==> src/rtl/gray_updown_counter.sv <==
`default_nettype none
// ---------------------------------------------------------------------------
// Module  : gray_updown_counter
// Brief   : WIDTH-bit Gray up/down counter with clear, preset, load, wrap/saturate
// Rev     : 1.0  initial release
// ---------------------------------------------------------------------------
module gray_updown_counter #(
  parameter int               WIDTH  = 4,
  parameter logic [WIDTH-1:0] PRESET = {WIDTH{1'b1}},
  parameter bit               WRAP   = 1'b1
) (
  input  logic             CLK,
  input  logic             CD,
  input  logic [WIDTH-1:0] D,
  input  logic             LD,
  input  logic             EN,
  input  logic             PS,
  input  logic             UP,
  output logic [WIDTH-1:0] Q,
  output logic [WIDTH-1:0] QB,
  output logic             TC
);

  // Binary bit i is the XOR of all Gray bits from the MSB down to i.
  function automatic logic [WIDTH-1:0] f_gray2bin(input logic [WIDTH-1:0] g);
    logic [WIDTH-1:0] b;
    for (int i = 0; i < WIDTH; i++) begin
      b[i] = ^(g >> i);
    end
    return b;
  endfunction

  localparam logic [WIDTH-1:0] C_MAX        = {WIDTH{1'b1}};
  localparam logic [WIDTH-1:0] C_PRESET_BIN = f_gray2bin(PRESET);

  logic [WIDTH-1:0] r_b;
  logic [WIDTH-1:0] r_q;
  logic [WIDTH-1:0] w_next;
  logic             w_at_top;
  logic             w_at_bot;

  assign w_at_top = (r_b == C_MAX);
  assign w_at_bot = (r_b == '0);

  always_comb begin
    w_next = r_b;
    if (CD) begin
      w_next = '0;
    end else if (PS) begin
      w_next = C_PRESET_BIN;
    end else if (LD) begin
      w_next = f_gray2bin(D);
    end else if (EN) begin
      if (UP) begin
        if (!(w_at_top && !WRAP)) w_next = r_b + 1'b1;
      end else begin
        if (!(w_at_bot && !WRAP)) w_next = r_b - 1'b1;
      end
    end
  end

  // Q is encoded from the next binary value so both outputs leave flops together.
  always_ff @(posedge CLK) begin
    if (CD) begin
      r_b <= '0;
      r_q <= '0;
    end else begin
      r_b <= w_next;
      r_q <= w_next ^ (w_next >> 1);
    end
  end

  assign Q  = r_q;
  assign QB = r_b;
  assign TC = EN & (UP ? w_at_top : w_at_bot);

endmodule
`default_nettype wire
==> config.mk <==
export PLATFORM = asap7
export DESIGN_NAME = gray_updown_counter
export DESIGN_NICKNAME = d
export VERILOG_FILES = /design/src/rtl/gray_updown_counter.sv
export SDC_FILE = /design/constraint.sdc
export NUM_CORES = 1
export LEC_CHECK = 0
export ABC_AREA = 1
export BUFFER_PORTS_ARGS = -buffer_cell BUFx3_ASAP7_75t_R
export CORE_MARGIN = 1.2
export CORE_UTILIZATION = 45
export CORNER = WC
export CTS_BUF_LIST = BUFx4_ASAP7_75t_R BUFx8_ASAP7_75t_R
export DETAILED_ROUTE_END_ITERATION = 8
export GPL_TIMING_DRIVEN = 0
export PLACE_DENSITY_LB_ADDON = 0.15
export SYNTH_ARGS = -nofsm -noshare
export SYNTH_HDL_FRONTEND = slang
export SYNTH_SLANG_ARGS = --single-unit
==> constraint.sdc <==
# times in ps, capacitances in fF
create_clock -name CLK -period 554 [get_ports CLK]
set_input_delay 55.4 -clock CLK [delete_from_list [all_inputs] [get_ports CLK]]
set_output_delay 55.4 -clock CLK [all_outputs]
set_load 0.5 [all_outputs]
; ---- Word level (Yosys, flattened, before mapping)
; Cells that the tools add are included.
[classes]
n_addsub = 2
eq_ne = 1
mux = 6
bitwise = 2
n_reduce_logical = 5
[ops]
columns = op, n
row1 = 2-to-1 mux 4 bit, 5
row2 = parity 4 bit, 4
row3 = adder 4 x 1 -> 4 bit (second input constant), 1
row4 = equality test 4 bit (second input constant), 1
row5 = zero test 4 bit, 1
row6 = subtractor 4 x 1 -> 4 bit (second input constant), 1
row7 = bitwise XOR 4 x 3 -> 4 bit, 1
row8 = bitwise AND 1 bit, 1
row9 = 2-to-1 mux 1 bit, 1
[totals]
register_bits = 8
inputBits = 10
out_inout_bits = 9
elab_cells = 18

; ---- Logic depth before layout (Yosys ltp)
; Gate-level depths: netlist (run 1).
[logic_depth]
depth_word = 7
depth_mapped = 8

; ---- Worst setup path before layout (run 1)
; OpenSTA, ideal clock, no wires.
[synth_path]
path_kind = register to register
from = reg r_b[0] (netlist: QB[0])
to = reg r_q[0] (netlist: Q[0])
setup_time_ps = 30.0
arrival_ps = 395.1
required_time_ps = 524.0
path_slack_ps = 128.9
path_stages_with_launch = 9
n_path_buf = 0
period_less_slack_ps = 425.1
cell_sequence = DFFHQNx1 -> INVx1 -> FAx1 -> NOR2x1 -> AO21x1 -> AOI21x1 -> OAI21x1 -> NAND2x2 -> XOR2x1
[synth_between]
elab_chain_len = 7
word_cells_on_any_way = 8
classes_between = 2 x add/sub / 5 x mux / 1 x bitwise
[synth_rtl]
columns = item, line_no
row1 = from (decl), 36  ; logic [WIDTH-1:0] r_b;
row2 = from (signal assigned), 68  ; r_b <= w_next;
row3 = subtractor 4 x 1 -> 4 bit or adder 4 x 1 -> 4 bit (tied branches), "57, 55"
row4 = 2-to-1 mux 4 bit, 54  ; if (UP) begin
row5 = 2-to-1 mux 4 bit (*), 53  ; end else if (EN) begin
row6 = 2-to-1 mux 4 bit (*), 51  ; end else if (LD) begin
row7 = 2-to-1 mux 4 bit (*), 49  ; end else if (PS) begin
row8 = 2-to-1 mux 4 bit (*), 47  ; if (CD) begin
row9 = bitwise XOR 4 x 3 -> 4 bit (*), 69  ; r_q <= w_next ^ (w_next >> 1);
row10 = to (signal assigned), 69
row11 = to (decl), 37  ; logic [WIDTH-1:0] r_q;
; Every way passes the cells marked *; elsewhere a longest branch is shown, timed or not.
; A chain may end at the register's enable or synchronous reset.

; ---- Final worst setup path (run 1)
[layout_path]
from = reg r_b[2] (netlist: QB[2])
to = out TC
[layout_between]
elab_chain_len = 3
word_cells_on_any_way = 4
classes_between = 1 x eq/ne / 1 x mux / 1 x bitwise / 1 x reduce/logical
[layout_rtl]
columns = item, line_no
row1 = equality test 4 bit or zero test 4 bit (tied branches), "42, 43"
row2 = 2-to-1 mux 1 bit (*), 75  ; assign TC = EN & (UP ? w_at_top : w_at_bot);
row3 = bitwise AND 1 bit (*), 75
row4 = to (decl), 21  ; output logic TC
; Marked as above.

==> out/qor.csv, run 1 <==
metric;value;unit
root buffer cell;BUFx4;
Leak Pwr;116.0;nW
pre-CTS setup slack;108.2;ps
Rel. slew slack;0.7274;
CTS clock-pin slew for the worst setup and hold paths;19;ps
Pwr per Cell Area;3984;nW/µm²
final instance area;10.61;µm²
most common cell after layout, fill and taps aside;BUFx3;
Placed Instance Area;10.21;µm²
diode count;0;
post-route setup TNS;0;ps
post-synth design cell area;7.815;µm²
Hold Fails Final Rpt;0;
Worst setup SP type;register;
hold buffers post-CTS;0;
final antenna-violating net count;0;
post-cts resize count;0;
Clock Latency Late Sink;65;ps
Worst EP required;499;ps
die footprint;43.13;µm²
Final Hold Slack;32.16;ps
Worst Path Max Fanout;5;
area grow syn2layout;35.82;%
first-pass GRT wire length;206;µm
CTS tree;done;
vias in the first global route;501;
post-CTS setup buffer count;0;
leading post-synthesis cells by cell area;DFFHQNx1, OAI21x1, INVx1, AOI21x1, XOR2x1;
DRT iter0 DRCs;1;
Syn Inst Count;65;
residual DRC count;0;
Yosys cell types;22;
sequential share of the synthesized area;0.2612;
crit path time final;451.6;ps
Via Count;523;
DRT Pass-1 Iters;2;
VDD IR-drop max;0.0009834;V
Core ar.;15.51;µm²
largest net degree at the start of global routing;7;
Crit Path Category;reg -> out;
most frequent cells in the layout;BUFx3, INVx1, DFFHQNx1, OAI21x1, AOI21x1;
period utilization;0.8151;
status;completed;
fin. max-slew vios;0;
CP Capture Type;primary output;
Synth top area share;0.2612;
Hold Crit Class;in -> reg;
io pins;19;
syn_nets;76;
Fin Clk Skew;1.736;ps
RSZ-0062 raised after global routing;false;
worst-margin pin slew;87.24;ps
Synth Area per Inst;0.1202;µm²
WL final;116;µm
Die Wd;6.567;µm
GPL Wtd Cong;0.4609;
MaxCap Viol Count;0;
synthesis-stage register bit count;7;
# setup viols final;0;
GRT Util Overall;0.03981;
top achievable clock speed;2215;MHz
die height;6.567;µm
worst setup margin;102.4;ps
HPWL after DPL;108.5;µm
Buffers on Ports;18;
Num CTS Buffers;3;
Syn. warnings;1;
row cnt;14;
H-tree depth;1;
cell type with the highest aggregate area in the netlist;DFFHQNx1;
Finished Core Util;0.6842;
CTS Sinks;7;
gr ovfl total;0;
Initial Utilization;0.5038;
nets;99;
share of cells above drive strength 1;0.4253;
total power;0.04229;mW
Via density;4.548;
CTS Buffer Depth;2;
WL per Instance;1.009;µm
cell count after placement;111;
final std cells w/o fill;115;
Arr. time, crit path;396;ps
[power breakdown]
part | total, mW | internal, mW | switching, mW | leakage [nW]
logic | 0.0137 | 0.00732 | 0.00629 | 88.8
clock network | 0.0142 | 0.0100 | 0.00417 | 6.60
registers | 0.0144 | 0.0134 | 0.000933 | 20.5
total | 0.0423 | 0.0308 | 0.0114 | 116
[synthesized netlist by cell type]
cell type / count
INVx1: 14
DFFHQNx1: 7
OAI21x1: 7
AOI21x1: 5
INVx2: 3
NOR2x1: 3
XOR2x1: 3
XOR2x2: 3
AND2x2: 2
AO21x1: 2
BUFx2: 2
NAND2x1: 2
OA21x2: 2
XNOR2x1: 2
AND3x1: 1
AO22x1: 1
FAx1: 1
INVx4: 1
NAND2x2: 1
NAND3x1: 1
NOR3x1: 1
OA211x2: 1
[final timing paths]
| path | start | end | slack (ps) | cells after the start |
|---|---|---|---|---|
| worst max register to register | QB[0]$_SDFF_PP0_ | Q[1]$_SDFF_PP0_ | 114 | 8 |
| worst max-delay path | QB[2]$_SDFF_PP0_ | TC | 102 | 6 |
| worst min register to register | QB[2]$_SDFF_PP0_ | QB[2]$_SDFF_PP0_ | 150 | 3 |
| worst min-delay path | CD | QB[0]$_SDFF_PP0_ | 32 | 4 |
[sequential cells by signal (all words and copies together) (netlist names)]
signal / cells
QB: 4
Q: 3
[routing by layer]
layer	part of all wire	GRT usage	wire [µm]
M2	0.35	0.07137	41
M3	0.43	0.06943	50
M4	0.095	0.02374	11
M5	0.10	0.03452	12
M6	0	0	0
M7	0	0	0
[layout make-up]
cell class                      count  area, µm²
Multi-Input combinational cell     38      4.753
Clock buffer                        4     0.4082
Buffer                              2     0.1458
Fill cell                          93      4.899
Inverter                           18     0.8748
Timing Repair Buffer               18      1.575
Tap cell                           28     0.8165
Sequential cell                     7      2.041
[critical path, stage by stage, from the launching register on]
cell and delay, ps:
DFFHQNx1 107, NAND3x1 57, INVx1 19, AO22x1 39, OA211x2 52, BUFx2 30, BUFx3 25
[cells by family (layout without fill, tap and decap cells)]
| family | after synthesis | count (layout) | synth area share |
|---|---|---|---|
| and+or+nand+nor | 11 | 11 | 0.1493 |
| adders and majority gates | 1 | 1 | 0.02612 |
| buffers and inverters | 20 | 42 | 0.1306 |
| DFF | 7 | 7 | 0.2612 |
| xor gates and xnor gates | 8 | 8 | 0.1735 |
| AOI/OAI and AO/OA | 18 | 18 | 0.2593 |
No activity file was read; power rests on OpenSTA's default activity.
==> run 2, diff against run 1 <==
==> constraint.sdc (replaced) <==
# times in ps, capacitances in fF
create_clock -name CLK -period 382 [get_ports CLK]
set_input_delay 38.2 -clock CLK [delete_from_list [all_inputs] [get_ports CLK]]
set_output_delay 38.2 -clock CLK [all_outputs]
set_load 0.5 [all_outputs]
==> run 2 against run 1 <==
  * The flow now finishes with violations (negative setup slack)
  * Critical endpoint unchanged
  * Highest routed layer unchanged
  * Worst hold slack got worse by 15 ps
  * Cell area up 10%
  * Register-to-register slack worse by 130 ps
  * Via count grew 14%
  * Non-clock buffer count rose by 10
  * Count of clock-buffer cells in the layout stayed put
  * Flip-flop and latch count unchanged
  * Setup slack worse by 120 ps
==> out/qor.csv, run 2 (same netlist as run 1, synthesis figures left out) <==
metric;value;unit;change
status;finished with violations;;
failing checks;negative setup slack;;
period utilization;1.036;;
WL final;142;µm;+22%
GRT Util Overall;0.04809;;+0.008277
first-pass GRT wire length;254;µm;+23%
crit path time final;395.9;ps;
io pins;19;;unchanged
share of cells above drive strength 1;0.5052;;+0.07987
CTS Sinks;7;;unchanged
Hold Crit Class;in -> reg;;
# setup viols final;3;;+3
worst r2r src;QB[0]$_SDFF_PP0_;;
CTS clock-pin slew for the worst setup and hold paths;18;ps;about the same
Worst setup SP type;register;;
M2 WL;49;µm;+20%
FILL cells;87;;-6.5%
final antenna-violating net count;0;;unchanged
Core ar.;15.51;µm²;unchanged
MaxCap Viol Count;0;;unchanged
Via density;4.760;;+4.7%
most common cell after layout, fill and taps aside;BUFx3;;
diode count;0;;unchanged
CP Launch Point;QB[1]$_SDFF_PP0_;;
HPWL after DPL;115.1;µm;+6.1%
row cnt;14;;unchanged
number of flip-flops in the largest register;4;;unchanged
Fin Clk Skew;0.8595;ps;-0.8768 ps
Crit Path Category;reg -> out;;
gr ovfl total;0;;unchanged
Placed Instance Area;10.22;µm²;+0.14%
top achievable clock speed;2526;MHz;
Pwr per Cell Area;5536;nW/µm²;+39%
CP Capture Type;primary output;;
DRT Pass-1 Iters;2;;unchanged
Clock Latency Late Sink;65;ps;about the same
Worst Min Path Start;CD;;
WL M3;70;µm;+40%
vias in the first global route;628;;+25%
Die Wd;6.567;µm;unchanged
Leak Pwr;137.1;nW;+18%
die footprint;43.13;µm²;unchanged
H-tree depth;1;;unchanged
Worst EP required;344;ps;-155 ps
total power;0.06473;mW;+53%
final instance area;11.69;µm²;+10%
hold buffers post-CTS;0;;unchanged
Num CTS Buffers;3;;unchanged
CTS tree;done;;
Initial Utilization;0.5038;;unchanged
root buffer cell;BUFx4;;
Buffers on Ports;18;;unchanged
DRT iter0 DRCs;2;;+1
area grow syn2layout;49.63;%;
Via Count;595;;+14%
most frequent cells in the layout;BUFx3, INVx1, BUFx2;;
largest net degree at the start of global routing;7;;unchanged
die height;6.567;µm;unchanged
GPL Wtd Cong;0.4633;;+0.52%
M4 wire length;10;µm;-9.1%
Worst Path Max Fanout;3;;-2
Hold Fails Final Rpt;0;;unchanged
worst setup margin;-13.87;ps;-116.3 ps
residual DRC count;0;;unchanged
worst-margin pin slew;78.43;ps;-8.807 ps
WL per Instance;1.136;µm;+13%
fin. max-slew vios;0;;unchanged
RSZ-0062 raised after global routing;true;;
nets;109;;+10%
Rel. slew slack;0.7549;;+0.02752
Arr. time, crit path;358;ps;-38 ps
VDD IR-drop max;0.001323;V;+35%
CTS Buffer Depth;2;;unchanged
==> run 2: cell count changes in the layout (fill, tap and decap cells not counted), sizes merged <==
| cell | before | now |
|---|---|---|
| BUF | 24 | 34 |
==> run 2: path summary, 6_finish.rpt <==
check             slack, ps               end  depth (start not counted)
setup / recovery        -14                TC                          6
hold / removal           17  QB[0]$_SDFF_PP0_                          4
setup reg to reg        -13   Q[0]$_SDFF_PP0_                          9
hold reg to reg         158  QB[3]$_SDFF_PP0_                          4
==> run 2: metal layers <==
metal | up-vias | GRT usage | part of all wire
M1 | 251 | - | -
M5 | 0 | 0.03452 | 0.077
M2 | 304 | 0.08829 | 0.35
M4 | 12 | 0.01682 | 0.070
M3 | 28 | 0.09660 | 0.49
M6 | 0 | 0 | 0
M7 | - | 0 | 0
==> run 2: repair_timing <==
action	in CTS	in global routing
setup buffers	9	2
pin swaps	5	3
endpoints found under the hold margin	0	0
setup endpoints to repair	4	4
gates resized for setup	3	0
==> run 2: cell type report <==
cell class	count	area (µm²)	share of cell area
buffer	1	0.07290	0.006234
clock buffer	4	0.4082	0.03491
inverter	18	0.9185	0.07855
multi-input combinational	38	4.884	0.4177
sequential	7	2.041	0.1746
tap	28	0.8165	0.06983
timing repair buffer	29	2.552	0.2182
==> run 2: power by group <==
part	total, mW	internal, mW	switching, mW	leakage [nW]
Combinational	0.0234	0.0127	0.0106	110
Sequential	0.0206	0.0195	0.00111	20.5
Clock	0.0207	0.0146	0.00616	6.60
Total	0.0647	0.0467	0.0179	137
==> run 2: worst max-delay path, stage by stage (launching register included) <==
cell and delay [ps]:
DFFHQNx1 92, BUFx3 40, NAND3x1 24, INVx1 16, AO22x1 39, OA211x2 53
BUFx3 28
==> run 2: metrics by stage <==
stage               setup TNS [ps]  hold slack, ps    util  instances  setup slack [ps]
CTS                         -41.52           19.17  0.7434        123            -16.62
global route                -84.90           22.84  0.7538        125            -30.54
detailed placement          -88.15           88.91  0.6588        111            -38.88
finish                      -39.46           16.98  0.7538        125            -13.87
floorplan                   -34.85           60.00       -         65            -17.43
global placement            -70.35           87.99  0.6588        111            -34.45
==> run 3, diff against run 2 <==
--- a/config.mk
+++ b/config.mk
@@ -12,8 +12,9 @@
 export CORNER = WC
 export CTS_BUF_LIST = BUFx4_ASAP7_75t_R BUFx8_ASAP7_75t_R
 export DETAILED_ROUTE_END_ITERATION = 8
-export GPL_TIMING_DRIVEN = 0
+export GPL_TIMING_DRIVEN = 1
 export PLACE_DENSITY_LB_ADDON = 0.15
+export SETUP_SLACK_MARGIN = 20.0
 export SYNTH_ARGS = -nofsm -noshare
 export SYNTH_HDL_FRONTEND = slang
 export SYNTH_SLANG_ARGS = --single-unit
==> run 3 against run 2 <==
  * The run still ends with negative setup slack unresolved
  * Cell count fell by 0.80%
  * Wire length fell by 4.9%
  * Non-clock buffer count fell by 1
  * Power fell by 1.2%
  * Critical endpoint is now Q[0]$_SDFF_PP0_
==> out/qor.csv, run 3 (same netlist as run 1, synthesis figures left out) <==
metric;value;unit;change
Die Wd;6.567;µm;unchanged
nets;108;;-0.92%
crit-path max cell delay;82;ps;-10 ps
GPL Wtd Cong;0.4633;;unchanged
residual DRC count;0;;unchanged
top achievable clock speed;2522;MHz;-0.16%
hold buffers post-CTS;0;;unchanged
failing checks;negative setup slack;;
CTS tree;done;;
CTS Sinks;7;;unchanged
number of flip-flops in the largest register;4;;unchanged
most frequent cells in the layout;BUFx3, INVx1, BUFx2;;
final antenna-violating net count;0;;unchanged
status;finished with violations;;
period utilization;1.038;;+0.001609
vias in the first global route;581;;-7.5%
area grow syn2layout;45.33;%;
first-pass GRT wire length;230;µm;-9.4%
Num CTS Buffers;3;;unchanged
Worst Reg-to-Reg Cells;9;;unchanged
Via Count;601;;+1.0%
root buffer cell;BUFx4;;
Fin Clk Skew;1.448;ps;+0.5888 ps
gr ovfl total;0;;unchanged
Pwr per Cell Area;5630;nW/µm²;+1.7%
Worst setup SP type;register;;
io pins;19;;unchanged
DRT iter0 DRCs;0;;-2
Via density;4.847;;+1.8%
Hold Path Cell Cnt;4;;unchanged
RSZ-0062 raised after global routing;true;;
CP Capture Type;register;;
WL final;135;µm;-4.9%
share of cells above drive strength 1;0.5000;;-0.005155
row cnt;14;;unchanged
HPWL after DPL;115.5;µm;+0.35%
worst setup margin;-14.49;ps;-0.6148 ps
CTS Buffer Depth;2;;unchanged
GRT Util Overall;0.04411;;-0.003980
die footprint;43.13;µm²;unchanged
Rel. slew slack;0.7514;;-0.003490
Hold Fails Final Rpt;0;;unchanged
Arr. time, crit path;442;ps;+85 ps
VDD IR-drop max;0.001690;V;+28%
fin. max-slew vios;0;;unchanged
Clock Latency Late Sink;65;ps;about the same
WL per Instance;1.089;µm;-4.2%
largest net degree at the start of global routing;7;;unchanged
Buffers on Ports;18;;unchanged
Crit Path Category;reg -> reg;;
pre-CTS setup slack;1.644;ps;+40.52 ps
die height;6.567;µm;unchanged
H-tree depth;1;;unchanged
Core ar.;15.51;µm²;unchanged
Worst Path Max Fanout;3;;unchanged
total power;0.06394;mW;-1.2%
MaxCap Viol Count;0;;unchanged
crit path time final;396.5;ps;+0.6148 ps
Leak Pwr;128.7;nW;-6.1%
CTS clock-pin slew for the worst setup and hold paths;19;ps;about the same
Worst path slowest cell;DFFHQNx1;;
Initial Utilization;0.5038;;unchanged
DRT Pass-1 Iters;1;;-1
most common cell after layout, fill and taps aside;BUFx3;;
worst-path cell chain;BUFx3, INVx3, FAx1, NOR2x1, AO21x1, AOI21x1, OAI21x1, NAND2x2, XOR2x1;;
worst-margin pin slew;79.55;ps;+1.117 ps
diode count;0;;unchanged
Worst EP required;428;ps;+84 ps
# setup viols final;4;;+1
Hold Crit Class;in -> reg;;
[run 3: worst max-delay path: cells and delay by family (launching register included)]
kind                       cells  cell delay (ps)
adders and majority gates      1               67
xor gates and xnor gates       1               36
DFF                            1               82
AOI/OAI and AO/OA              3               87
and+or+nand+nor                2               54
buffers and inverters          2               50
[run 3: layout make-up]
| class | count | area (µm²) |
|---|---|---|
| well taps | 28 | 0.8165 |
| repair buffers | 29 | 2.420 |
| flip-flops and latches | 7 | 2.041 |
| clock buffers | 4 | 0.4082 |
| fillers | 95 | 4.155 |
| multi-input cells | 38 | 4.753 |
| inverters | 18 | 0.9185 |
[run 3: path summary, 6_finish.rpt]
| kind | from | endpoint | slack, ps |
|---|---|---|---|
| worst max-delay path | QB[1]$_SDFF_PP0_ | Q[0]$_SDFF_PP0_ | -14 |
| worst min-delay path | CD | QB[0]$_SDFF_PP0_ | 17 |
| worst max register to register | QB[1]$_SDFF_PP0_ | Q[0]$_SDFF_PP0_ | -14 |
| worst min register to register | QB[3]$_SDFF_PP0_ | QB[3]$_SDFF_PP0_ | 155 |
[run 3: metrics by stage]
stage | hold WS (ps) | setup TNS, ps | std cells | area [µm²] | util
2_1_floorplan | 60.00 | -34.86 | 65 | 7.829 | -
3_3_place_gp | 86.93 | 0 | 114 | 10.44 | 0.6729
3_5_place_dp | 88.27 | 0 | 114 | 10.44 | 0.6729
4_1_cts | 17.15 | -38.59 | 124 | 11.34 | 0.7312
5_1_grt | 22.54 | -89.57 | 124 | 11.36 | 0.7321
6_report | 16.82 | -42.49 | 124 | 11.36 | 0.7321
[run 3: per-layer routing]
layer  up-vias  wire length [µm]  GRT usage
M7           -                 0          0
M6           0                 0          0
M1         250                 -          -
M4          11                 9    0.01978
M2         313                49    0.08275
M3          27                63    0.08075
M5           0                12    0.03553
[run 3: report_power, final]
group	leakage [nW]	internal (mW)	switching, mW
sequential	20.5	0.0195	0.000895
combinational	102	0.0123	0.0104
clock	6.60	0.0146	0.00626
total	129	0.0463	0.0175
[run 3: timing repair]
item	CTS	global route
pin swaps	1	1
setup buffers	6	0
setup endpoints to repair	3	5
resized for setup	4	1
